===== config.mk =====
export PLATFORM = ihp-sg13g2
export DESIGN_NAME = bin2bcd_conv_flat
export DESIGN_NICKNAME = d
export VERILOG_FILES = /design/src/rtl/bin2bcd_pkg.sv /design/src/rtl/bin2bcd_conv_if.sv /design/src/rtl/bcd_adj3.sv /design/src/rtl/bin2bcd_conv.sv /design/src/flat_wrapper.sv
export SDC_FILE = /design/constraint.sdc
export NUM_CORES = 1
export LEC_CHECK = 0
export BUFFER_PORTS_ARGS = -buffer_cell sg13g2_buf_4
export CAP_MARGIN = 20
export CORE_ASPECT_RATIO = 0.5
export CORE_MARGIN = 25
export CORE_UTILIZATION = 41
export CTS_BUF_LIST = sg13g2_buf_16
export CTS_CLUSTER_SIZE = 4
export DETAILED_ROUTE_END_ITERATION = 8
export GPL_TIMING_DRIVEN = 0
export SKIP_LAST_GASP = 1
export SYNTH_ARGS = -nofsm -noshare
export SYNTH_HDL_FRONTEND = slang
export SYNTH_HIERARCHICAL = 1
export SYNTH_SLANG_ARGS = --single-unit

===== constraint.sdc =====
create_clock -name clk -period 1.5 [get_ports clk]
set_input_delay 0.225 -clock clk [delete_from_list [all_inputs] [get_ports clk]]
set_output_delay 0.225 -clock clk [all_outputs]
set_load 0.005 [all_outputs]

===== src/rtl/bin2bcd_pkg.sv =====
// Shared types and default sizing for the binary-to-BCD converter.
// Defaults suit a 20-bit Fibonacci result rendered as 7 decimal digits.
package bin2bcd_pkg;

  typedef enum logic [1:0] {
    IDLE = 2'd0,
    OP   = 2'd1,
    DONE = 2'd2
  } state_t;

  localparam int DEF_BIN_W = 20;
  localparam int DEF_N_DIG = 7;

endpackage


===== src/rtl/bin2bcd_conv_if.sv =====
// Request/result bundle between a binary producer and the BCD converter.
interface bin2bcd_conv_if
  import bin2bcd_pkg::*;
#(
  parameter int BIN_W = DEF_BIN_W,
  parameter int N_DIG = DEF_N_DIG
) ();

  logic                 start;
  logic [BIN_W-1:0]     bin;
  logic                 ready;
  logic                 done_tick;
  logic [4*N_DIG-1:0]   bcd;

  modport master (
    output start,
    output bin,
    input  ready,
    input  done_tick,
    input  bcd
  );

  modport slave (
    input  start,
    input  bin,
    output ready,
    output done_tick,
    output bcd
  );

endinterface


===== src/rtl/bcd_adj3.sv =====
// Double-dabble digit correction: a digit of 5 or more gets +3 so the
// following left shift carries correctly into the next decimal digit.
module bcd_adj3 (
  input  logic [3:0] i_dig,
  output logic [3:0] o_dig
);

  assign o_dig = (i_dig >= 4'd5) ? (i_dig + 4'd3) : i_dig;

endmodule


===== src/rtl/bin2bcd_conv.sv =====
// Sequential shift-and-add-3 binary-to-BCD converter: one iteration per clock,
// result published on bcd only when the last shift completes.
module bin2bcd_conv
  import bin2bcd_pkg::*;
#(
  parameter int BIN_W = DEF_BIN_W,
  parameter int N_DIG = DEF_N_DIG
) (
  input  logic           clk,
  input  logic           rst,
  bin2bcd_conv_if.slave  bus
);

  localparam int BCD_W = 4 * N_DIG;
  localparam int CNT_W = $clog2(BIN_W + 1);
  localparam int CAT_W = BCD_W + BIN_W;
  localparam logic [CNT_W-1:0] CNT_LOAD = CNT_W'(BIN_W);
  localparam logic [CNT_W-1:0] CNT_ONE  = CNT_W'(1);

  state_t             r_state, w_state_next;
  logic [CNT_W-1:0]   r_cnt,   w_cnt_next;
  logic [BIN_W-1:0]   r_shift, w_shift_next;
  logic [BCD_W-1:0]   r_work,  w_work_next;
  logic [BCD_W-1:0]   r_bcd,   w_bcd_next;
  logic               r_ready, w_ready_next;
  logic               r_done,  w_done_next;

  logic [BCD_W-1:0]   w_adj;
  logic [CAT_W-1:0]   w_cat;

  for (genvar gi = 0; gi < N_DIG; gi++) begin : g_adj
    bcd_adj3 u_adj (
      .i_dig (r_work[4*gi +: 4]),
      .o_dig (w_adj[4*gi +: 4])
    );
  end

  // Adjust happens on the current digits, then the combined register shifts.
  assign w_cat = {w_adj, r_shift} << 1;

  always_comb begin
    w_state_next = r_state;
    w_cnt_next   = r_cnt;
    w_shift_next = r_shift;
    w_work_next  = r_work;
    w_bcd_next   = r_bcd;
    w_ready_next = r_ready;
    w_done_next  = 1'b0;
    case (r_state)
      IDLE: begin
        w_ready_next = 1'b1;
        if (bus.start) begin
          w_state_next = OP;
          w_shift_next = bus.bin;
          w_work_next  = '0;
          w_cnt_next   = CNT_LOAD;
          w_ready_next = 1'b0;
        end
      end
      OP: begin
        w_work_next  = w_cat[CAT_W-1:BIN_W];
        w_shift_next = w_cat[BIN_W-1:0];
        w_cnt_next   = r_cnt - CNT_ONE;
        w_ready_next = 1'b0;
        if (r_cnt == CNT_ONE) begin
          w_state_next = DONE;
          w_bcd_next   = w_cat[CAT_W-1:BIN_W];
          w_done_next  = 1'b1;
        end
      end
      DONE: begin
        w_state_next = IDLE;
        w_ready_next = 1'b1;
      end
      default: begin
        w_state_next = IDLE;
        w_ready_next = 1'b1;
      end
    endcase
  end

  always_ff @(posedge clk) begin
    if (rst) r_state <= IDLE;
    else     r_state <= w_state_next;
  end

  always_ff @(posedge clk) begin
    if (rst) r_cnt <= '0;
    else     r_cnt <= w_cnt_next;
  end

  always_ff @(posedge clk) begin
    if (rst) r_shift <= '0;
    else     r_shift <= w_shift_next;
  end

  always_ff @(posedge clk) begin
    if (rst) r_work <= '0;
    else     r_work <= w_work_next;
  end

  always_ff @(posedge clk) begin
    if (rst) r_bcd <= '0;
    else     r_bcd <= w_bcd_next;
  end

  always_ff @(posedge clk) begin
    if (rst) r_ready <= 1'b1;
    else     r_ready <= w_ready_next;
  end

  always_ff @(posedge clk) begin
    if (rst) r_done <= 1'b0;
    else     r_done <= w_done_next;
  end

  assign bus.ready     = r_ready;
  assign bus.done_tick = r_done;
  assign bus.bcd       = r_bcd;

endmodule

===== src/flat_wrapper.sv =====
// flat-port wrapper written by rule: the top's interface ports become plain ports
module bin2bcd_conv_flat import bin2bcd_pkg::*;
#(
  parameter int BIN_W = DEF_BIN_W,
  parameter int N_DIG = DEF_N_DIG
)
  (clk, rst, bus_start, bus_bin, bus_ready, bus_done_tick, bus_bcd);
  bin2bcd_conv_if #(.BIN_W(BIN_W), .N_DIG(N_DIG)) bus_i ();
  input  logic clk;
  input  logic rst;
  input wire logic [$bits(bus_i.start)-1:0] bus_start;
  input wire logic [$bits(bus_i.bin)-1:0] bus_bin;
  output wire logic [$bits(bus_i.ready)-1:0] bus_ready;
  output wire logic [$bits(bus_i.done_tick)-1:0] bus_done_tick;
  output wire logic [$bits(bus_i.bcd)-1:0] bus_bcd;
  assign bus_i.start = bus_start;
  assign bus_i.bin = bus_bin;
  assign bus_ready = bus_i.ready;
  assign bus_done_tick = bus_i.done_tick;
  assign bus_bcd = bus_i.bcd;
  bin2bcd_conv #(.BIN_W(BIN_W), .N_DIG(N_DIG)) u_core (.clk(clk), .rst(rst), .bus(bus_i));
endmodule

==> results of run 1 <==
final timing paths:
check	from	to	slack (ps)
max	u_core/r_cnt[0]$_SDFFE_PP0P_	u_core/bus.bcd[9]$_SDFFE_PP0P_	140
max reg2reg	u_core/r_cnt[0]$_SDFFE_PP0P_	u_core/bus.bcd[9]$_SDFFE_PP0P_	140
min reg2reg	u_core/bus.bcd[15]$_SDFFE_PP0P_	u_core/bus.bcd[15]$_SDFFE_PP0P_	300
min	rst	u_core/r_shift[8]$_SDFFE_PP0P_	170
repair_timing:
item / CTS / global route
gates resized for setup: 1 / 2
pin swaps: 0 / 1
endpoints found under the setup margin: 3 / 17
hold buffers: 0 / 0
flip-flops by register name, indices dropped and copies added (netlist names):
name,count
u_core/r_cnt,5
u_core/bus.done_tick,1
u_core/bus.bcd,28
u_core/r_shift,20
u_core/r_state,2
u_core/r_work,28
u_core/bus.ready,1
per-layer routing:
metal | track usage [%] | wire (um) | up-vias
Metal3 | 9.45 | 6620 | 30
Metal2 | 12.9 | 7410 | 1478
Metal5 | 0 | 0 | -
Metal1 | - | - | 1908
Metal4 | 0 | 172 | 0
where the power goes:
group / switching, mW / internal (mW) / total [mW]
logic: 0.172 / 0.134 / 0.306
registers: 0.0296 / 3.15 / 3.18
clock network: 0.742 / 1.66 / 2.40
total: 0.943 / 4.94 / 5.89
layout make-up:
| type | instances | area, um2 | share of cell area (%) |
|---|---|---|---|
| clock buffer | 17 | 771 | 7.63 |
| inverter | 8 | 43.5 | 0.431 |
| timing repair buffer | 78 | 945 | 9.36 |
| sequential | 85 | 4160 | 41.2 |
| buffer | 28 | 236 | 2.33 |
| tie | 85 | 617 | 6.11 |
| clock inverter | 11 | 59.9 | 0.593 |
| multi-input combinational | 336 | 3270 | 32.3 |
==> out/results.tsv, run 1 <==
stage	metric	value	unit
sta	drv_slew	0	
synth	netlist_area	7720	um2
worst_setup_path	crit_slowest_cell	dfrbpq_1	
worst_setup_path	cp.depth	7	
sta	finalWorstSetupSlack	140	ps
outcome	violations	fanout limit	
pwr	ir_worst_vdd	23.3	mV
final_layout	stdcell_area	10100	um2
final_layout	num-nets-final	662	
placed_design	dp.cells	620	
floorplan	start_util	42.2	%
final_layout	drive_above_1_share	13.6	%
worst_setup_path	worst-setup-path-type	reg2reg	
placed_design	preCtsSetupSlack	-5.51	ps
worst_setup_path	rr_worst_depth	7	
worst_setup_path	cp_max_fo	8	
synth	synth_cells	458	
grt	grt-ovfl-total	0	
floorplan	io-pin-count	53	
worst_setup_path	cp_data_required_time	1580	ps
sta	layout_min_cycle_time	1360	ps
clocking	tritoncts	built	
sta	period_share	90.7	%
worst_setup_path	cp-end-kind	flip-flop	
floorplan	num_rows	25	
sta	holdWs	166	ps
worst_setup_path	startpoint_type	flip-flop	
clocking	cts_root_buffer	buf_16	
routing	wl	14200	um
pwr	fin_total_pwr	5.89	mW
routing	wl_per_cell	21.9	um
clocking	clockBufferDepth	2	
hold_path	min_path_type	in2reg	
sta	tightest_slew	233	ps
final_layout	final_common_cell	nor2_1	
clocking	insertion_delay	220	ps
grt	grt_antenna_before_repair	0	
job	maxCapViolCount	0	
sta	finClkSkew	7.17	ps
placed_design	dpl_cell_area	9260	um2
final_layout	final_cell_mix	88 x nor2_1, 85 x dfrbpq_1, 85 x tiehi	
routing	firstDrtPassIters	4	
worst_setup_path	path_buf_inv	3	
grt	first_global_vias	3672	
routing	ant_nets	0	
routing	vias_per_cell	5.27	
clocking	htreeDepth	4	
sta	hold_viol	0	
sta	max_freq	735	MHz
grt	grt_pass1_wl	23000	um
sta	slew_headroom	90.7	%
outcome	status	finished, violations left	
clocking	cts_sinks	85	
floorplan	nWellTaps	0	
clocking	path_clk_slew	20	ps
floorplan	fp.dieH	147	um
placed_design	numPortBuffers	51	
floorplan	fp.dieArea	35900	um2
routing	route.detailed.drc	0	
synth	syn_avg_cell_area	16.8	um2
grt	grt_start_max_net_pins	17	
floorplan	die_w	244	um
clocking	post_cts.repair.setup_buffers	0	
sta	setup-violations-final	0	
pwr	leakage	572	nW
final_layout	diodes	0	
synth	ys_warn_count	11	
worst_setup_path	critPathTopFamily	simple AND/OR/NAND/NOR gates	
final_layout	final_core_util	55.3	%
grt	grt_usage	5.51	%
worst_setup_path	max_stage_delay	240	ps
placed_design	place.gp.congestion	0.473	
final_layout	area_growth	30.9	%
placed_design	dp_hpwl	10900	um
final_layout	fillCellCount	1007	
floorplan	core_area	18300	um2
sta	rsz0062_at_grt	false	
routing	vias	3416	
sta	drv_fanout	1	
worst_setup_path	cp_cell_sequence	nand2b_1, nor4_2, buf_4, buf_8, buf_1, nand2_1, a21oi_1	
hold_path	min_path_cells	2	
clocking	cts_buffers	17	
pwr	power_density	583	nW/um2
final_layout	stdcell_count	648	
sta	timing.setup.tns	0	ps
worst_setup_path	critPathArrivalTime	1440	ps
routing	drtIter0Drc	172	
No activity file was read; power rests on OpenSTA's default activity.
==> inputs of run 2 (changes only) <==
Settings changed: TNS_END_PERCENT set to 10.
Clock period 1.5 ns to 1.2 ns, I/O delays scaled along.
==> run 2 against run 1 <==
- die area unchanged
- hold slack worse by 45 ps
- global-route usage about the same
- clock power rose by 25%
- setup slack worse by 77 ps
- register-to-register slack worse by 80 ps
- the run still ends with fanout limit unresolved
==> out/results.tsv, run 2 (synthesis gave the netlist of run 1 again) <==
stage	metric	value	unit	change
outcome	status	finished, violations left		
outcome	violations	fanout limit		
placed_design	preCtsSetupSlack	-306	ps	-300 ps
worst_setup_path	worst-setup-path-type	reg2reg		
routing	drtIter0Drc	172		unchanged
sta	holdWs	121	ps	-45.2 ps
pwr	fin_total_pwr	7.38	mW	+25%
clocking	hold_buffers	0		unchanged
grt	grt_pass1_wl	23000	um	about the same
routing	wl_per_cell	21.9	um	-0.18%
pwr	leakage	565	nW	-1.1%
placed_design	place.gp.congestion	0.473		unchanged
placed_design	dpl_cell_area	9260	um2	unchanged
final_layout	fillCellCount	1000		-0.70%
worst_setup_path	cp_max_fo	8		unchanged
grt	grt_start_max_net_pins	17		unchanged
clocking	cts_sinks	85		unchanged
floorplan	start_util	42.2	%	unchanged
sta	hold_viol	0		unchanged
sta	finClkSkew	7.11	ps	-0.0682 ps
grt	first_global_vias	3675		+0.082%
routing	vias_per_cell	5.30		+0.47%
hold_path	min_path_type	in2reg		
floorplan	nWellTaps	0		unchanged
final_layout	num-nets-final	669		+1.1%
final_layout	stdcell_area	10300	um2	+1.5%
final_layout	final_common_cell	nor2_1		
floorplan	die_w	244	um	unchanged
worst_setup_path	crit_slowest_cell	dfrbpq_2		
grt	grt_antenna_before_repair	0		unchanged
pwr	power_density	719	nW/um2	+23%
routing	wl	14300	um	+0.90%
sta	setup-violations-final	0		unchanged
worst_setup_path	cp_data_required_time	1280	ps	-300 ps
final_layout	drive_above_1_share	16.5	%	+2.9 points
worst_setup_path	critPathArrivalTime	1220	ps	-220 ps
clocking	path_clk_slew	20	ps	about the same
grt	grt_usage	5.51	%	about the same
routing	vias	3469		+1.6%
clocking	clockBufferDepth	2		unchanged
pwr	ir_worst_vdd	28.1	mV	+20%
placed_design	dp_hpwl	10900	um	unchanged
routing	ant_nets	0		unchanged
final_layout	diodes	0		unchanged
final_layout	final_cell_mix	88 x nor2_1, 85 x tiehi, 83 x dfrbpq_1		
worst_setup_path	cp_cell_sequence	nor2b_1, buf_2, buf_4, buf_1, buf_4, a22oi_1, nor2_1		
worst_setup_path	crit_top_cell	buf_4		
clocking	cts_root_buffer	buf_16		
clocking	tritoncts	built		
sta	finalWorstSetupSlack	62.8	ps	-77.0 ps
floorplan	num_rows	25		unchanged
routing	firstDrtPassIters	4		unchanged
floorplan	core_area	18300	um2	unchanged
routing	route.detailed.drc	0		unchanged
worst_setup_path	cp-end-kind	flip-flop		
sta	slew_headroom	91.0	%	+0.31 points
floorplan	fp.dieH	147	um	unchanged
sta	period_share	94.8	%	+4.1 points
worst_setup_path	startpoint_type	flip-flop		
grt	grt-ovfl-total	0		unchanged
floorplan	fp.dieArea	35900	um2	unchanged
sta	drv_slew	0		unchanged
sta	tightest_slew	226	ps	-7.68 ps
final_layout	final_core_util	56.1	%	+0.85 points
sta	drv_fanout	1		unchanged
clocking	htreeDepth	4		unchanged
placed_design	numPortBuffers	51		unchanged
sta	max_freq	879	MHz	+20%
sta	layout_min_cycle_time	1140	ps	-223 ps
clocking	insertion_delay	220	ps	about the same
worst_setup_path	max_stage_delay	220	ps	-20 ps
final_layout	area_growth	32.9	%	
clocking	cts_buffers	17		unchanged
floorplan	io-pin-count	53		unchanged
job	maxCapViolCount	0		unchanged
==> run 2: cell types whose count changed in the layout (fill, tap and decap cells not counted), sizes merged <==
cell	change
buf	+7
==> run 2: timing repair <==
action,CTS,global route
setup buffers,1,7
endpoints found under the setup margin,66,67
gates resized for setup,16,19
hold endpoints to repair,0,0
pin swaps,1,2
==> run 2: layer usage <==
layer / part of all wire, % / global-route usage, % / vias to the layer above / routed length, um
Metal5: 0 / 0 / - / 0
Metal4: 1.1 / 0 / 0 / 152
Metal3: 46 / 9.39 / 33 / 6620
Metal2: 53 / 13.0 / 1517 / 7560
Metal1: - / - / 1919 / -
==> run 2: final timing paths <==
check                           slack (ps)                         endpoint                       startpoint  cells past startpoint
worst max-delay path                    60    u_core/r_work[1]$_SDFFE_PP0P_   u_core/r_state[0]$_SDFFE_PP0P_                      7
worst min-delay path                   120   u_core/r_shift[8]$_SDFFE_PP0P_                              rst                      2
worst max register to register          60    u_core/r_work[1]$_SDFFE_PP0P_   u_core/r_state[0]$_SDFFE_PP0P_                      7
worst min register to register         300  u_core/bus.bcd[15]$_SDFFE_PP0P_  u_core/bus.bcd[15]$_SDFFE_PP0P_                      2
==> run 2: final cells by class <==
| class | instances | area, um2 | share of cell area, % |
|---|---|---|---|
| clock inverters | 11 | 59.9 | 0.584 |
| repair buffers | 86 | 1100 | 10.7 |
| clock buffers | 17 | 771 | 7.52 |
| multi-input cells | 336 | 3270 | 31.8 |
| tie cells | 85 | 617 | 6.01 |
| inverters | 8 | 43.5 | 0.424 |
| plain buffers | 27 | 238 | 2.32 |
| flip-flops and latches | 85 | 4170 | 40.6 |
==> run 2: where the power goes <==
group          total, mW  switching, mW  internal [mW]
clock network       3.00          0.927           2.07
registers           3.98         0.0371           3.94
logic              0.405          0.218          0.187
==> run 2: critical path: cells and delay by family, from the launching register on <==
family | cells | cell delay [ps]
buffers and inverters | 4 | 500
flip-flops | 1 | 220
AND/OR/NAND/NOR | 2 | 210
AO/OA/AOI/OAI | 1 | 80
==> run 2: per-stage QoR <==
stage	instances	setup TNS (ps)
final	655	0
after global routing	655	-35.4
after CTS	649	-2.43
after detailed placement	620	-8350
after global placement	593	-3820
after floorplan	542	0
